--- config.mk ---
export PLATFORM = asap7
export DESIGN_NAME = serial_bus_master_flat
export DESIGN_NICKNAME = d
export VERILOG_FILES = /design/src/rtl/serial_bus_master_if.sv /design/src/rtl/serial_bus_master.sv /design/src/flat_wrapper.sv
export SDC_FILE = /design/constraint.sdc
export NUM_CORES = 1
export LEC_CHECK = 0
export BUFFER_PORTS_ARGS = -buffer_cell BUFx2_ASAP7_75t_R
export CORE_ASPECT_RATIO = 0.8
export CORE_MARGIN = 2.5
export CORE_UTILIZATION = 55
export CORNER = BC
export CTS_BUF_LIST = BUFx4_ASAP7_75t_R
export DETAILED_ROUTE_END_ITERATION = 16
export GPL_TIMING_DRIVEN = 0
export PLACE_DENSITY_LB_ADDON = 0.08
export RECOVER_POWER = 25
export SETUP_SLACK_MARGIN = 40.0
export SLEW_MARGIN = 10
export SYNTH_ARGS = -nofsm -noshare
export SYNTH_HDL_FRONTEND = slang
export SYNTH_SLANG_ARGS = --single-unit
--- constraint.sdc ---
# times in ps, capacitances in fF
create_clock -name clk -period 180 [get_ports clk]
set_input_delay 27 -clock clk [delete_from_list [all_inputs] [get_ports clk]]
set_output_delay 27 -clock clk [all_outputs]
set_load 0.5 [all_outputs]
--- src/rtl/serial_bus_master_if.sv ---
// Byte-stream and register-bus signals shared by serial_bus_master and its neighbours.
// The master modport is the command responder; the slave modport is the UART/bus side.
interface serial_bus_master_if;
    logic [7:0]  rx_data_i;
    logic        rx_strb_i;
    logic [7:0]  tx_data_o;
    logic        tx_strb_o;
    logic        tx_busy_i;
    logic        wb_cyc_o;
    logic        wb_stb_o;
    logic        wb_we_o;
    logic [15:0] wb_adr_o;
    logic [15:0] wb_dat_o;
    logic [15:0] wb_dat_i;
    logic        wb_ack_i;

    modport master (
        input  rx_data_i, rx_strb_i, tx_busy_i, wb_dat_i, wb_ack_i,
        output tx_data_o, tx_strb_o, wb_cyc_o, wb_stb_o, wb_we_o, wb_adr_o, wb_dat_o
    );

    modport slave (
        output rx_data_i, rx_strb_i, tx_busy_i, wb_dat_i, wb_ack_i,
        input  tx_data_o, tx_strb_o, wb_cyc_o, wb_stb_o, wb_we_o, wb_adr_o, wb_dat_o
    );
endinterface

--- src/rtl/serial_bus_master.sv ---
// Serial command responder: decodes fixed-length UART frames into single 16-bit
// register-bus reads/writes and returns a status (plus read data) response.
module serial_bus_master #(
    parameter int BUS_TIMEOUT = 1024,
    parameter int RX_TIMEOUT  = 65535
) (
    input  logic                 clk,
    input  logic                 reset,
    serial_bus_master_if.master  bus,
    output logic                 frame_err_o
);

    localparam int RX_CW  = $clog2(RX_TIMEOUT + 1);
    localparam int BUS_CW = (BUS_TIMEOUT > 2) ? $clog2(BUS_TIMEOUT) : 1;
    localparam logic [RX_CW-1:0]  RX_LIMIT  = RX_CW'(RX_TIMEOUT);
    localparam logic [BUS_CW-1:0] BUS_LIMIT = BUS_CW'(BUS_TIMEOUT - 1);

    localparam logic [7:0] CMD_WR    = 8'h01;
    localparam logic [7:0] CMD_RD    = 8'h02;
    localparam logic [7:0] STS_OK    = 8'h00;
    localparam logic [7:0] STS_TMO   = 8'hFF;
    localparam logic [7:0] STS_BADCM = 8'hFE;

    typedef enum logic [3:0] {
        ST_CMD     = 4'd0,
        ST_ADRH    = 4'd1,
        ST_ADRL    = 4'd2,
        ST_DATH    = 4'd3,
        ST_DATL    = 4'd4,
        ST_BUS     = 4'd5,
        ST_TX_WAIT = 4'd6,
        ST_TX_STRB = 4'd7,
        ST_TX_HOLD = 4'd8
    } state_t;

    function automatic logic [7:0] resp_byte(input logic [1:0]  idx,
                                             input logic [7:0]  status,
                                             input logic [15:0] data);
        logic [7:0] b;
        case (idx)
            2'd0:    b = status;
            2'd1:    b = data[15:8];
            2'd2:    b = data[7:0];
            default: b = 8'h00;
        endcase
        return b;
    endfunction

    state_t            state_q, state_d;
    logic              rx_strb_q;
    logic              cmd_we_q, cmd_we_d;
    logic [15:0]       adr_q, adr_d;
    logic [15:0]       wdat_q, wdat_d;
    logic [15:0]       rdat_q, rdat_d;
    logic [7:0]        status_q, status_d;
    logic [1:0]        tx_idx_q, tx_idx_d;
    logic [1:0]        tx_last_q, tx_last_d;
    logic [RX_CW-1:0]  rx_cnt_q, rx_cnt_d;
    logic [BUS_CW-1:0] bus_cnt_q, bus_cnt_d;
    logic              wb_cyc_q, wb_cyc_d;
    logic              wb_stb_q, wb_stb_d;
    logic              wb_we_q, wb_we_d;
    logic [15:0]       wb_adr_q, wb_adr_d;
    logic [15:0]       wb_dat_q, wb_dat_d;
    logic              tx_strb_q, tx_strb_d;
    logic [7:0]        tx_data_q, tx_data_d;
    logic              frame_err_q, frame_err_d;
    logic              byte_s;
    logic              start_bus_s;

    assign byte_s = bus.rx_strb_i & ~rx_strb_q;

    assign bus.wb_cyc_o  = wb_cyc_q;
    assign bus.wb_stb_o  = wb_stb_q;
    assign bus.wb_we_o   = wb_we_q;
    assign bus.wb_adr_o  = wb_adr_q;
    assign bus.wb_dat_o  = wb_dat_q;
    assign bus.tx_strb_o = tx_strb_q;
    assign bus.tx_data_o = tx_data_q;
    assign frame_err_o   = frame_err_q;

    // Edge detector keeps following the strobe level even through reset, so a
    // level that straddles reset is not seen as a second byte.
    always_ff @(posedge clk) begin
        rx_strb_q <= bus.rx_strb_i;
    end

    // State and datapath registers.
    always_ff @(posedge clk) begin
        if (reset) begin
            state_q     <= ST_CMD;
            cmd_we_q    <= 1'b0;
            adr_q       <= 16'h0000;
            wdat_q      <= 16'h0000;
            rdat_q      <= 16'h0000;
            status_q    <= 8'h00;
            tx_idx_q    <= 2'd0;
            tx_last_q   <= 2'd0;
            rx_cnt_q    <= '0;
            bus_cnt_q   <= '0;
            wb_cyc_q    <= 1'b0;
            wb_stb_q    <= 1'b0;
            wb_we_q     <= 1'b0;
            wb_adr_q    <= 16'h0000;
            wb_dat_q    <= 16'h0000;
            tx_strb_q   <= 1'b0;
            tx_data_q   <= 8'h00;
            frame_err_q <= 1'b0;
        end else begin
            state_q     <= state_d;
            cmd_we_q    <= cmd_we_d;
            adr_q       <= adr_d;
            wdat_q      <= wdat_d;
            rdat_q      <= rdat_d;
            status_q    <= status_d;
            tx_idx_q    <= tx_idx_d;
            tx_last_q   <= tx_last_d;
            rx_cnt_q    <= rx_cnt_d;
            bus_cnt_q   <= bus_cnt_d;
            wb_cyc_q    <= wb_cyc_d;
            wb_stb_q    <= wb_stb_d;
            wb_we_q     <= wb_we_d;
            wb_adr_q    <= wb_adr_d;
            wb_dat_q    <= wb_dat_d;
            tx_strb_q   <= tx_strb_d;
            tx_data_q   <= tx_data_d;
            frame_err_q <= frame_err_d;
        end
    end

    // Next-state and output decode.
    always_comb begin
        state_d     = state_q;
        cmd_we_d    = cmd_we_q;
        adr_d       = adr_q;
        wdat_d      = wdat_q;
        rdat_d      = rdat_q;
        status_d    = status_q;
        tx_idx_d    = tx_idx_q;
        tx_last_d   = tx_last_q;
        rx_cnt_d    = rx_cnt_q;
        bus_cnt_d   = bus_cnt_q;
        wb_cyc_d    = wb_cyc_q;
        wb_stb_d    = wb_stb_q;
        wb_we_d     = wb_we_q;
        wb_adr_d    = wb_adr_q;
        wb_dat_d    = wb_dat_q;
        tx_strb_d   = tx_strb_q;
        tx_data_d   = tx_data_q;
        frame_err_d = 1'b0;
        start_bus_s = 1'b0;

        case (state_q)
            ST_CMD: begin
                rx_cnt_d = '0;
                if (byte_s) begin
                    if ((bus.rx_data_i == CMD_WR) || (bus.rx_data_i == CMD_RD)) begin
                        cmd_we_d = (bus.rx_data_i == CMD_WR);
                        state_d  = ST_ADRH;
                    end else begin
                        frame_err_d = 1'b1;
                        status_d    = STS_BADCM;
                        tx_idx_d    = 2'd0;
                        tx_last_d   = 2'd0;
                        state_d     = ST_TX_WAIT;
                    end
                end else begin
                    state_d = ST_CMD;
                end
            end

            ST_ADRH, ST_ADRL, ST_DATH, ST_DATL: begin
                if (byte_s) begin
                    rx_cnt_d = '0;
                    case (state_q)
                        ST_ADRH: begin
                            adr_d[15:8] = bus.rx_data_i;
                            state_d     = ST_ADRL;
                        end
                        ST_ADRL: begin
                            adr_d[7:0] = bus.rx_data_i;
                            if (cmd_we_q) begin
                                state_d = ST_DATH;
                            end else begin
                                start_bus_s = 1'b1;
                            end
                        end
                        ST_DATH: begin
                            wdat_d[15:8] = bus.rx_data_i;
                            state_d      = ST_DATL;
                        end
                        ST_DATL: begin
                            wdat_d[7:0] = bus.rx_data_i;
                            start_bus_s = 1'b1;
                        end
                        default: state_d = ST_CMD;
                    endcase
                end else if (rx_cnt_q == RX_LIMIT) begin
                    // Stalled frame: discard silently, no response byte.
                    frame_err_d = 1'b1;
                    rx_cnt_d    = '0;
                    state_d     = ST_CMD;
                end else begin
                    rx_cnt_d = rx_cnt_q + RX_CW'(1);
                end
            end

            ST_BUS: begin
                if (bus.wb_ack_i) begin
                    wb_cyc_d  = 1'b0;
                    wb_stb_d  = 1'b0;
                    wb_we_d   = 1'b0;
                    rdat_d    = bus.wb_dat_i;
                    status_d  = STS_OK;
                    tx_idx_d  = 2'd0;
                    tx_last_d = cmd_we_q ? 2'd0 : 2'd2;
                    state_d   = ST_TX_WAIT;
                end else if (bus_cnt_q == BUS_LIMIT) begin
                    wb_cyc_d  = 1'b0;
                    wb_stb_d  = 1'b0;
                    wb_we_d   = 1'b0;
                    rdat_d    = 16'h0000;
                    status_d  = STS_TMO;
                    tx_idx_d  = 2'd0;
                    tx_last_d = cmd_we_q ? 2'd0 : 2'd2;
                    state_d   = ST_TX_WAIT;
                end else begin
                    bus_cnt_d = bus_cnt_q + BUS_CW'(1);
                end
            end

            ST_TX_WAIT: begin
                if (!bus.tx_busy_i) begin
                    tx_data_d = resp_byte(tx_idx_q, status_q, rdat_q);
                    tx_strb_d = 1'b1;
                    state_d   = ST_TX_STRB;
                end else begin
                    state_d = ST_TX_WAIT;
                end
            end

            ST_TX_STRB: begin
                if (bus.tx_busy_i) begin
                    tx_strb_d = 1'b0;
                    state_d   = ST_TX_HOLD;
                end else begin
                    tx_strb_d = 1'b1;
                end
            end

            ST_TX_HOLD: begin
                if (!bus.tx_busy_i) begin
                    if (tx_idx_q == tx_last_q) begin
                        state_d = ST_CMD;
                    end else begin
                        tx_idx_d = tx_idx_q + 2'd1;
                        state_d  = ST_TX_WAIT;
                    end
                end else begin
                    state_d = ST_TX_HOLD;
                end
            end

            default: begin
                state_d = ST_CMD;
            end
        endcase

        // Bus launch uses the just-shifted address/data so the final byte is included.
        if (start_bus_s) begin
            wb_cyc_d  = 1'b1;
            wb_stb_d  = 1'b1;
            wb_we_d   = cmd_we_q;
            wb_adr_d  = adr_d;
            wb_dat_d  = wdat_d;
            bus_cnt_d = '0;
            state_d   = ST_BUS;
        end else begin
            wb_adr_d = wb_adr_d;
        end
    end

endmodule

--- src/flat_wrapper.sv ---
// flat-port wrapper written by rule: the top's interface ports become plain ports
module serial_bus_master_flat 
#(
    parameter int BUS_TIMEOUT = 1024,
    parameter int RX_TIMEOUT  = 65535
)
  (clk, reset, frame_err_o, bus_rx_data_i, bus_rx_strb_i, bus_tx_busy_i, bus_wb_dat_i, bus_wb_ack_i, bus_tx_data_o, bus_tx_strb_o, bus_wb_cyc_o, bus_wb_stb_o, bus_wb_we_o, bus_wb_adr_o, bus_wb_dat_o);
  serial_bus_master_if bus_i ();
  input  logic clk;
  input  logic reset;
  output logic frame_err_o;
  input wire logic [$bits(bus_i.rx_data_i)-1:0] bus_rx_data_i;
  input wire logic [$bits(bus_i.rx_strb_i)-1:0] bus_rx_strb_i;
  input wire logic [$bits(bus_i.tx_busy_i)-1:0] bus_tx_busy_i;
  input wire logic [$bits(bus_i.wb_dat_i)-1:0] bus_wb_dat_i;
  input wire logic [$bits(bus_i.wb_ack_i)-1:0] bus_wb_ack_i;
  output wire logic [$bits(bus_i.tx_data_o)-1:0] bus_tx_data_o;
  output wire logic [$bits(bus_i.tx_strb_o)-1:0] bus_tx_strb_o;
  output wire logic [$bits(bus_i.wb_cyc_o)-1:0] bus_wb_cyc_o;
  output wire logic [$bits(bus_i.wb_stb_o)-1:0] bus_wb_stb_o;
  output wire logic [$bits(bus_i.wb_we_o)-1:0] bus_wb_we_o;
  output wire logic [$bits(bus_i.wb_adr_o)-1:0] bus_wb_adr_o;
  output wire logic [$bits(bus_i.wb_dat_o)-1:0] bus_wb_dat_o;
  assign bus_i.rx_data_i = bus_rx_data_i;
  assign bus_i.rx_strb_i = bus_rx_strb_i;
  assign bus_i.tx_busy_i = bus_tx_busy_i;
  assign bus_i.wb_dat_i = bus_wb_dat_i;
  assign bus_i.wb_ack_i = bus_wb_ack_i;
  assign bus_tx_data_o = bus_i.tx_data_o;
  assign bus_tx_strb_o = bus_i.tx_strb_o;
  assign bus_wb_cyc_o = bus_i.wb_cyc_o;
  assign bus_wb_stb_o = bus_i.wb_stb_o;
  assign bus_wb_we_o = bus_i.wb_we_o;
  assign bus_wb_adr_o = bus_i.wb_adr_o;
  assign bus_wb_dat_o = bus_i.wb_dat_o;
  serial_bus_master #(.BUS_TIMEOUT(BUS_TIMEOUT), .RX_TIMEOUT(RX_TIMEOUT)) u_core (.clk(clk), .reset(reset), .bus(bus_i), .frame_err_o(frame_err_o));
endmodule
==> results of run 1 <==
## report_power, final
group | switching (W) | internal (W) | leakage, nW
registers | 0.0000491 | 0.00125 | 21.3
clock network | 0.000470 | 0.000280 | 2.33
logic | 0.000454 | 0.000588 | 63.0
## through the flow
stage	power, W	setup WS, ps	TNS (ps)	hold WS, ps
6_report	0.00309	-25.6	-1554	3.42
5_1_grt	0.00318	-29.4	-1978	0.772
4_1_cts	0.00305	-26.3	-1197	1.05
3_5_place_dp	0.00210	-35.6	-1990	31.8
3_3_place_gp	0.00210	-35.4	-1917	31.8
2_1_floorplan	0.00196	-23.1	-891	17.8
## sequential cells by signal, summed over array words and instances, names as in the netlist
| name | count |
|---|---|
| u_core.tx_last_q | 1 |
| u_core.bus.wb_adr_o | 16 |
| u_core.bus_cnt_q | 10 |
| u_core.status_q | 2 |
| u_core.bus.tx_data_o | 8 |
| u_core.rdat_q | 16 |
| u_core.frame_err_o | 1 |
| u_core.cmd_we_q | 1 |
| u_core.tx_idx_q | 2 |
| u_core.rx_strb_q | 1 |
| u_core.state_q | 4 |
| u_core.bus.tx_strb_o | 1 |
| u_core.wdat_q | 16 |
| u_core.bus.wb_cyc_o | 1 |
| u_core.rx_cnt_q | 16 |
| u_core.bus.wb_we_o | 1 |
| u_core.adr_q | 16 |
| u_core.bus.wb_dat_o | 16 |
## path summary, 6_finish.rpt
path         depth (start not counted)                start                  end  slack [ps]
max                                  6   u_core.rx_cnt_q[5]    u_core.state_q[2]         -26
min                                  4     bus_rx_data_i[0]     u_core.wdat_q[8]           3
max reg2reg                          6   u_core.rx_cnt_q[5]    u_core.state_q[2]         -26
min reg2reg                          1  u_core.rx_cnt_q[15]  u_core.rx_cnt_q[15]          38
## area by class of cell
class	instances	area (um^2)
flip-flops and latches	129	37.6
clock inverters	15	1.57
well taps	80	2.33
fillers	724	36.0
inverters	68	3.24
plain buffers	50	5.77
repair buffers	199	18.1
clock buffers	17	1.74
multi-input cells	377	42.4
## logic make-up (layout without fill, tap and decap cells)
| group | Yosys count | in the layout | share of synthesized area, % |
|---|---|---|---|
| buffers and inverters | 118 | 349 | 8.81 |
| flip-flops | 129 | 129 | 44.5 |
| AO/OA/AOI/OAI | 144 | 144 | 21.1 |
| XOR/XNOR | 11 | 11 | 2.09 |
| AND/OR/NAND/NOR | 221 | 222 | 23.5 |
## layer usage
metal | global-route usage [%] | part of all wire [%] | vias to the layer above
M2 | 15.8 | 38 | 3363
M5 | 1.83 | 2.3 | 0
M4 | 3.72 | 11 | 67
M3 | 14.6 | 49 | 348
M6 | 0 | 0 | 0
M7 | 0 | 0 | -
M1 | - | - | 2534
## cells in the mapped netlist
master,n,area (um^2)
OR4x1,15,1.53
DFFHQNx1,129,37.6
XNOR2x2,5,0.802
NAND2x1,54,4.72
INVx1,65,2.84
AND4x2,1,0.117
BUFx6f,5,0.729
AND4x1,7,0.714
OR2x2,8,0.700
AND3x1,32,2.80
INVx2,1,0.0583
BUFx4f,1,0.117
AO21x1,33,2.89
INVx4,1,0.0875
AND2x2,41,3.59
OR3x1,22,1.92
AOI211x1,23,4.02
AO221x2,1,0.160
OA211x2,23,2.68
OR5x1,4,0.467
XOR2x2,6,0.962
BUFx2,21,1.53
NOR2x1,35,3.06
OAI21x1,10,1.17
OA21x2,13,1.33
AND3x2,1,0.102
AO211x2,1,0.233
OA22x2,24,3.50
BUFx3,23,2.01
INVx3,1,0.0729
AOI21x1,16,1.87
AND5x1,1,0.117
## repair_timing
item,CTS,global route
pin swaps,64,32
setup endpoints to repair,173,173
resized for setup,97,26
setup buffers,74,16
hold buffers,29,1
gates cloned,7,0
endpoints found under the hold margin,28,1
## worst max-delay path, cell delays in order (launching register included)
cell      delay, ps
DFFHQNx1         45
OR5x1            38
OR4x1            30
AND4x2           17
AO221x2          33
OR4x1            27
AND3x2           13
==> results.yml, run 1 <==
routing:
  firstDrtPassIters: 4
  drc_errors: 0
  drtAntennaViolNets: 0
  wl_per_cell_um: 2.02
  dr_wl_m3_um: 922
  via_per_inst: 6.75
  m2_length_um: 715
  routed_wl_um: 1890
  vias: 6312
  drtIter0Drc: 137
  routed-wl-m4_um: 207
timing:
  period_share_pct: 114
  period_needed_ps: 206
  setup_ws_ps: -25.6
  finalSetupViolCount: 109
  tightest_slew_ps: 51.5
  drv_slew: 0
  fin_skew_ps: 3.93
  fmax_ghz: 4.86
  relSlewSlack_pct: 83.9
  hold_violations: 0
  rsz0062_at_grt: "true"
global_routing:
  grt_max_degree: 17
  gr-total-overflow: 0
  gr-usage-all-layers_pct: 7.38
  grt_pass1_wl_um: 2930
  grt_pass1_vias: 5882
clocking:
  htree_levels: 4
  cts_made_buffers: 17
  clk_pin_slew_ps: 19
  numClockSinks: 129
  cts_tree: "built"
  cts.path.max_buffers: 2
  insertion_delay_ps: 56
  clock-root-buffer: "BUFx4"
yosys:
  yosys_register_bits: 129
  syn_area_um2: 84.5
  syn_inst: 623
  ys_seq_area_share_pct: 44.5
  ys_warn_count: 1
  yosys.cell_types.count: 32
  synth_area_per_cell_um2: 0.136
  synth_fp_nets: 652
run_status:
  outcome: "complete, but fails checks"
  violations: "negative setup slack"
setup_path:
  path_class: "reg -> reg"
  startpoint_type: "register"
  critPathArrivalTime_ps: 260
  worstPathRequired_ps: 234
  worst_setup_path_end_kind: "register"
  worstPathMaxFanout: 5
final_layout:
  syn_to_final_growth_pct: 33.4
  final_common_cell: "DFFHQNx1"
  fin_cells: 935
  drive_gt1_share_pct: 52.9
  stdcell_area_um2: 113
  fin_util_pct: 75.8
  nets: 871
  layout_common_cells: "128 x DFFHQNx1, 125 x BUFx3, 80 x BUFx2"
  n_antenna_cell: 0
floorplanning:
  die_w_um: 18.9
  core_area_um2: 149
  start_util_pct: 56.8
  fp.dieArea_um2: 303
  rows: 40
  die_y_um: 16.1
  io_pins: 74
place:
  post-place-cells: 776
  dp_hpwl_um: 1270
  place.gp.congestion: 0.546
  place_area_um2: 94.4
  io_buffers: 73
worst_hold_path:
  hp-class: "in -> reg"
power:
  peakVddDrop_v: 0.00978
  p_leak_nw: 86.6
  cellPowerDensity_nw_per_um2: 27400
run:
  maxCapViolations: 0
Note: power is estimated with default switching activity, not from simulation.
==> run 2: changes to the inputs <==
--- a/config.mk
+++ b/config.mk
@@ -13,6 +13,7 @@
 export CTS_BUF_LIST = BUFx4_ASAP7_75t_R
 export DETAILED_ROUTE_END_ITERATION = 16
 export GPL_TIMING_DRIVEN = 0
+export MAX_ROUTING_LAYER = M5
 export PLACE_DENSITY_LB_ADDON = 0.08
 export RECOVER_POWER = 25
 export SETUP_SLACK_MARGIN = 40.0
==> run 2 against run 1 <==
Against the previous run: the run still ends with negative setup slack unresolved; power rose by 0.54%; clock power rose by 0.5%; combinational power barely moved; clock skew barely moved; utilization rose by 0.40 points; sequential share of layout area fell by 0.18 points; sequential power barely moved; sequential cell count did not move; final cell count rose by 0.32%; count of clock-buffer cells in the layout did not move; first-iteration DRC count rose by 41%.
==> results.yml, run 2 (synthesized netlist as in run 1, its figures left out) <==
clocking:
  clk_pin_slew_ps: 19
  insertion_delay_ps: 57
  htree_levels: 4
  numClockSinks: 129
  cts_tree: "built"
  clock-root-buffer: "BUFx4"
  cts.path.max_buffers: 2
  cts_made_buffers: 17
setup_path:
  worstPathRequired_ps: 234
  startpoint_type: "register"
  critPathArrivalTime_ps: 261
  cpLargestDelayFamily: "simple AND/OR/NAND/NOR gates"
  critPathBufInv: 0
  critPathMaxStageDelay_ps: 42
  cp_slowest_cell: "OR5x1"
  worstPathMaxFanout: 5
  path_class: "reg -> reg"
  crit_top_cell: "OR4x1"
  worst_setup_path_end_kind: "register"
  cp_cell_sequence: "OR5x1 > OR4x1 > AND4x2 > AO221x2 > OR4x1 > AND3x2"
global_routing:
  gr-total-overflow: 0
  grt_max_degree: 17
  grt_pass1_wl_um: 2920
  gr-usage-all-layers_pct: 9.62
  grt_pass1_vias: 5888
final_layout:
  n_antenna_cell: 0
  nets: 874
  drive_gt1_share_pct: 53.3
  final_common_cell: "DFFHQNx1"
  layout_common_cells: "128 x DFFHQNx1, 127 x BUFx3, 79 x BUFx2"
  fillers: 715
  syn_to_final_growth_pct: 34.1
  fin_cells: 938
floorplanning:
  start_util_pct: 56.8
  core_area_um2: 149
  io_pins: 74
  rows: 40
  die_y_um: 16.1
  fp.dieArea_um2: 303
  die_w_um: 18.9
routing:
  routed_wl_um: 1900
  wl_per_cell_um: 2.02
  drc_errors: 0
  vias: 6310
  via_per_inst: 6.73
  m2_length_um: 739
  drtAntennaViolNets: 0
  firstDrtPassIters: 4
  dr_wl_m3_um: 926
  drtIter0Drc: 193
  routed-wl-m4_um: 189
run_status:
  outcome: "complete, but fails checks"
  violations: "negative setup slack"
timing:
  tightest_slew_ps: 51.8
  fin_skew_ps: 3.98
  fmax_ghz: 4.85
  hold_violations: 0
  period_needed_ps: 206
  relSlewSlack_pct: 83.8
  period_share_pct: 115
  finalSetupViolCount: 114
  drv_slew: 0
  setup_ws_ps: -26.3
  hold_ws_ps: 3.79
  rsz0062_at_grt: "true"
power:
  cellPowerDensity_nw_per_um2: 27400
  peakVddDrop_v: 0.00961
  p_leak_nw: 87.5
  p_comb_share_pct: 34.0
  seqPwrFrac_pct: 41.7
  power_frac_clock_pct: 24.3
  total_power_w: 0.00311
  netSwitchingFraction_pct: 31.6
  switchingPower_w: 0.000981
  p_int_w: 0.00212
place:
  dp_slack_ps: -35.7
  dp_hpwl_um: 1270
  place.gp.congestion: 0.578
  post-place-cells: 776
  io_buffers: 73
run:
  maxCapViolations: 0
worst_hold_path:
  hp-class: "in -> reg"
-- run 2: cell types whose count changed in the layout (fill, tap and decap cells not counted), sizes merged --
cell and change:
BUF +3
-- run 2: power groups by stage --
stage	combinational [W]	clock, W	sequential (W)
floorplan	0.000624	0	0.00133
global placement	0.000759	0	0.00134
detailed placement	0.000765	0	0.00134
CTS	0.00100	0.000755	0.00130
global route	0.00110	0.000795	0.00130
finish	0.00106	0.000754	0.00130
-- run 2: area by class of cell --
| class | count | area (um^2) | share of cell area, % |
|---|---|---|---|
| plain buffers | 50 | 5.80 | 5.12 |
| clock buffers | 17 | 1.74 | 1.53 |
| clock inverters | 15 | 1.57 | 1.39 |
| inverters | 68 | 3.25 | 2.87 |
| multi-input cells | 377 | 42.6 | 37.6 |
| flip-flops and latches | 129 | 37.6 | 33.2 |
| well taps | 80 | 2.33 | 2.06 |
| repair buffers | 202 | 18.4 | 16.3 |
-- run 2: path summary, 6_finish.rpt --
| check | start | endpoint | slack [ps] | depth (start not counted) |
|---|---|---|---|---|
| setup reg to reg | u_core.rx_cnt_q[3] | u_core.state_q[2] | -26 | 6 |
| setup / recovery | u_core.rx_cnt_q[3] | u_core.state_q[2] | -26 | 6 |
| hold reg to reg | u_core.rx_cnt_q[15] | u_core.rx_cnt_q[15] | 38 | 1 |
| hold / removal | bus_rx_data_i[0] | u_core.wdat_q[8] | 4 | 4 |
-- run 2: worst register-to-register path, stage delays in order, from the launching register on --
cell,delay [ps]
DFFHQNx1,40
OR5x1,42
OR4x1,30
AND4x2,17
AO221x2,33
OR4x1,28
AND3x2,13
-- run 2: repair_timing --
item,4_1_cts,5_1_grt
gates cloned,7,0
setup buffers,75,18
hold endpoints to repair,28,1
pin swaps,63,40
hold buffers,29,1
gates resized for setup,100,30
endpoints found under the setup margin,173,173
-- run 2: per-stage QoR --
step	setup TNS, ps	cell area [um^2]	util [%]
4_1_cts	-1203	110	74.0
3_5_place_dp	-1998	94.4	63.5
2_1_floorplan	-891	86.7	-
6_report	-1807	113	76.2
3_3_place_gp	-1924	94.4	63.5
5_1_grt	-2248	113	76.2
-- run 2: metal layers --
layer  track usage, %  up-vias  part of all wire, %
M1                  -     2540                    -
M2               15.8     3401                   39
M3               14.6      310                   49
M4               3.70       59                   10
M5               1.89        0                  2.3
M6                  -        0                    0
M7                  -        -                    0
==> run 3: changes to the inputs <==
--- a/config.mk
+++ b/config.mk
@@ -12,7 +12,6 @@
 export CORNER = BC
 export CTS_BUF_LIST = BUFx4_ASAP7_75t_R
 export DETAILED_ROUTE_END_ITERATION = 16
-export GPL_TIMING_DRIVEN = 0
 export MAX_ROUTING_LAYER = M5
 export PLACE_DENSITY_LB_ADDON = 0.08
 export RECOVER_POWER = 25
==> run 3 against run 2 <==
Against the previous run: the flow still finishes with violations (negative setup slack); design area is 0.33% higher; clock skew shrank 0.28 ps; final cell count up 1.1%; die area stayed put; power is 0.77% lower; sequential share of layout area decreased by 0.098 points; wire length down 0.11%; sequential power is essentially flat; non-clock buffer count grew 9; fmax is 0.82% higher; critical path type unchanged; largest power group unchanged.
==> results.yml, run 3 (synthesized netlist as in run 1, its figures left out) <==
run_status:
  outcome: "complete, but fails checks"
  violations: "negative setup slack"
final_layout:
  layout_common_cells: "159 x BUFx3, 127 x DFFHQNx1, 63 x INVx1"
  fin_util_pct: 76.5
  final_common_cell: "BUFx3"
  syn_to_final_growth_pct: 34.5
  nets: 884
  stdcell_area_um2: 114
  fin_cells: 948
  drive_gt1_share_pct: 53.5
  n_antenna_cell: 0
global_routing:
  grt_pass1_wl_um: 2940
  gr-usage-all-layers_pct: 9.55
  grt_max_degree: 49
  grt_pass1_vias: 5980
  gr-total-overflow: 0
power:
  seqPwrFrac_pct: 42.1
  power_frac_clock_pct: 24.3
  peakVddDrop_v: 0.00868
  netSwitchingFraction_pct: 31.5
  cellPowerDensity_nw_per_um2: 27100
  switchingPower_w: 0.000970
  p_leak_nw: 89.1
  p_comb_share_pct: 33.5
  p_int_w: 0.00211
clocking:
  cts.path.max_buffers: 2
  clock-root-buffer: "BUFx4"
  cts_made_buffers: 17
  clk_pin_slew_ps: 19
  numClockSinks: 129
  cts_tree: "built"
  insertion_delay_ps: 56
  htree_levels: 4
timing:
  drv_slew: 0
  fmax_ghz: 4.89
  relSlewSlack_pct: 61.7
  period_share_pct: 114
  finalSetupViolCount: 114
  rsz0062_at_grt: "true"
  tightest_slew_ps: 123
  hold_ws_ps: 3.39
  setup_ws_ps: -24.6
  period_needed_ps: 205
  hold_violations: 0
  fin_skew_ps: 3.70
routing:
  routed_wl_um: 1900
  drtIter0Drc: 112
  m2_length_um: 736
  dr_wl_m3_um: 926
  vias: 6306
  drc_errors: 0
  routed-wl-m4_um: 188
  wl_per_cell_um: 2.00
  firstDrtPassIters: 4
  via_per_inst: 6.65
  drtAntennaViolNets: 0
setup_path:
  worstPathRequired_ps: 230
  crit_top_cell: "BUFx3"
  cpLargestDelayFamily: "simple AND/OR/NAND/NOR gates"
  critPathBufInv: 4
  path_class: "reg -> reg"
  cp_slowest_cell: "DFFHQNx2"
  critPathLaunch: "u_core.state_q[2]"
  critPathMaxStageDelay_ps: 52
  worst_setup_path_end_kind: "register"
  cp_cell_sequence: "INVx3 > OR5x1 > BUFx3 > OAI21x1 > BUFx6f > BUFx3 > OR4x1 > AND3x2"
  r2r-start: "u_core.state_q[2]"
  critPathArrivalTime_ps: 255
  startpoint_type: "register"
  worstPathMaxFanout: 5
floorplanning:
  fp.dieArea_um2: 303
  io_pins: 74
  rows: 40
  core_area_um2: 149
  die_w_um: 18.9
  die_y_um: 16.1
  start_util_pct: 56.8
place:
  dp_slack_ps: -26.0
  post-place-cells: 822
  place.gp.congestion: 0.596
  io_buffers: 73
  dp_hpwl_um: 1280
  place_area_um2: 98.1
worst_hold_path:
  hp-class: "in -> reg"
  hold_start: "bus_wb_ack_i"
run:
  maxCapViolations: 0
-- run 3: cell count changes in the layout (fill, tap and decap cells not counted), moves of 2 or more --
cell	change
BUFx2	-17
NAND2x1	-2
AND4x2	-2
NOR2x1	+5
NAND2x2	+2
BUFx3	+32
NOR2x2	-5
BUFx12f	-3
AND4x1	+2
AND2x2	-4
INVx6	-4
AND2x4	+3
INVx5	+3
BUFx6f	-4
-- run 3: area by class of cell --
class	instances	area, um^2
Clock buffer	17	1.74
Inverter	68	3.13
Tap cell	80	2.33
Sequential cell	129	37.6
Fill cell	732	35.0
Clock inverter	15	1.56
Multi-Input combinational cell	378	42.7
Timing Repair Buffer	261	24.6
-- run 3: final timing paths --
check	cells after the start	slack, ps	end
setup / recovery	8	-25	u_core.state_q[2]
setup reg to reg	8	-25	u_core.state_q[2]
hold / removal	4	3	u_core.status_q[0]
hold reg to reg	2	45	u_core.wdat_q[9]
-- run 3: stage by stage --
| step | total power [W] | TNS (ps) |
|---|---|---|
| floorplan | 0.00196 | -891 |
| detailed placement | 0.00214 | -1272 |
| global placement | 0.00213 | -1149 |
| finish | 0.00308 | -1539 |
| CTS | 0.00302 | -1334 |
| global route | 0.00317 | -2012 |
-- run 3: layer usage --
layer / part of all wire [%] / track usage (%) / vias to the layer above
M5: 2.4 / 1.85 / 0
M4: 9.9 / 3.43 / 47
M2: 39 / 15.7 / 3397
M3: 49 / 14.7 / 300
M7: 0 / - / -
M6: 0 / - / 0
M1: - / - / 2562
-- run 3: worst reg2reg max path: stages (launching register included) --
cell and delay (ps):
DFFHQNx2 52, INVx3 8, OR5x1 44, BUFx3 20, OAI21x1 15, BUFx6f 18
BUFx3 12, OR4x1 11, AND3x2 20
-- run 3: repair_timing --
| action | CTS | global route |
|---|---|---|
| resized for setup | 104 | 29 |
| pin swaps | 48 | 45 |
| endpoints found under the setup margin | 173 | 173 |
| hold endpoints to repair | 18 | 3 |
| cloned | 12 | 1 |
| hold buffers | 19 | 3 |
| setup buffers | 44 | 15 |
-- run 3: power by group through the flow --
stage	registers, W	clock network [W]	logic [W]
after CTS	0.00130	0.000752	0.000966
after floorplan	0.00133	0	0.000624
after global routing	0.00130	0.000790	0.00108
final	0.00130	0.000749	0.00103
after detailed placement	0.00134	0	0.000804
after global placement	0.00134	0	0.000795
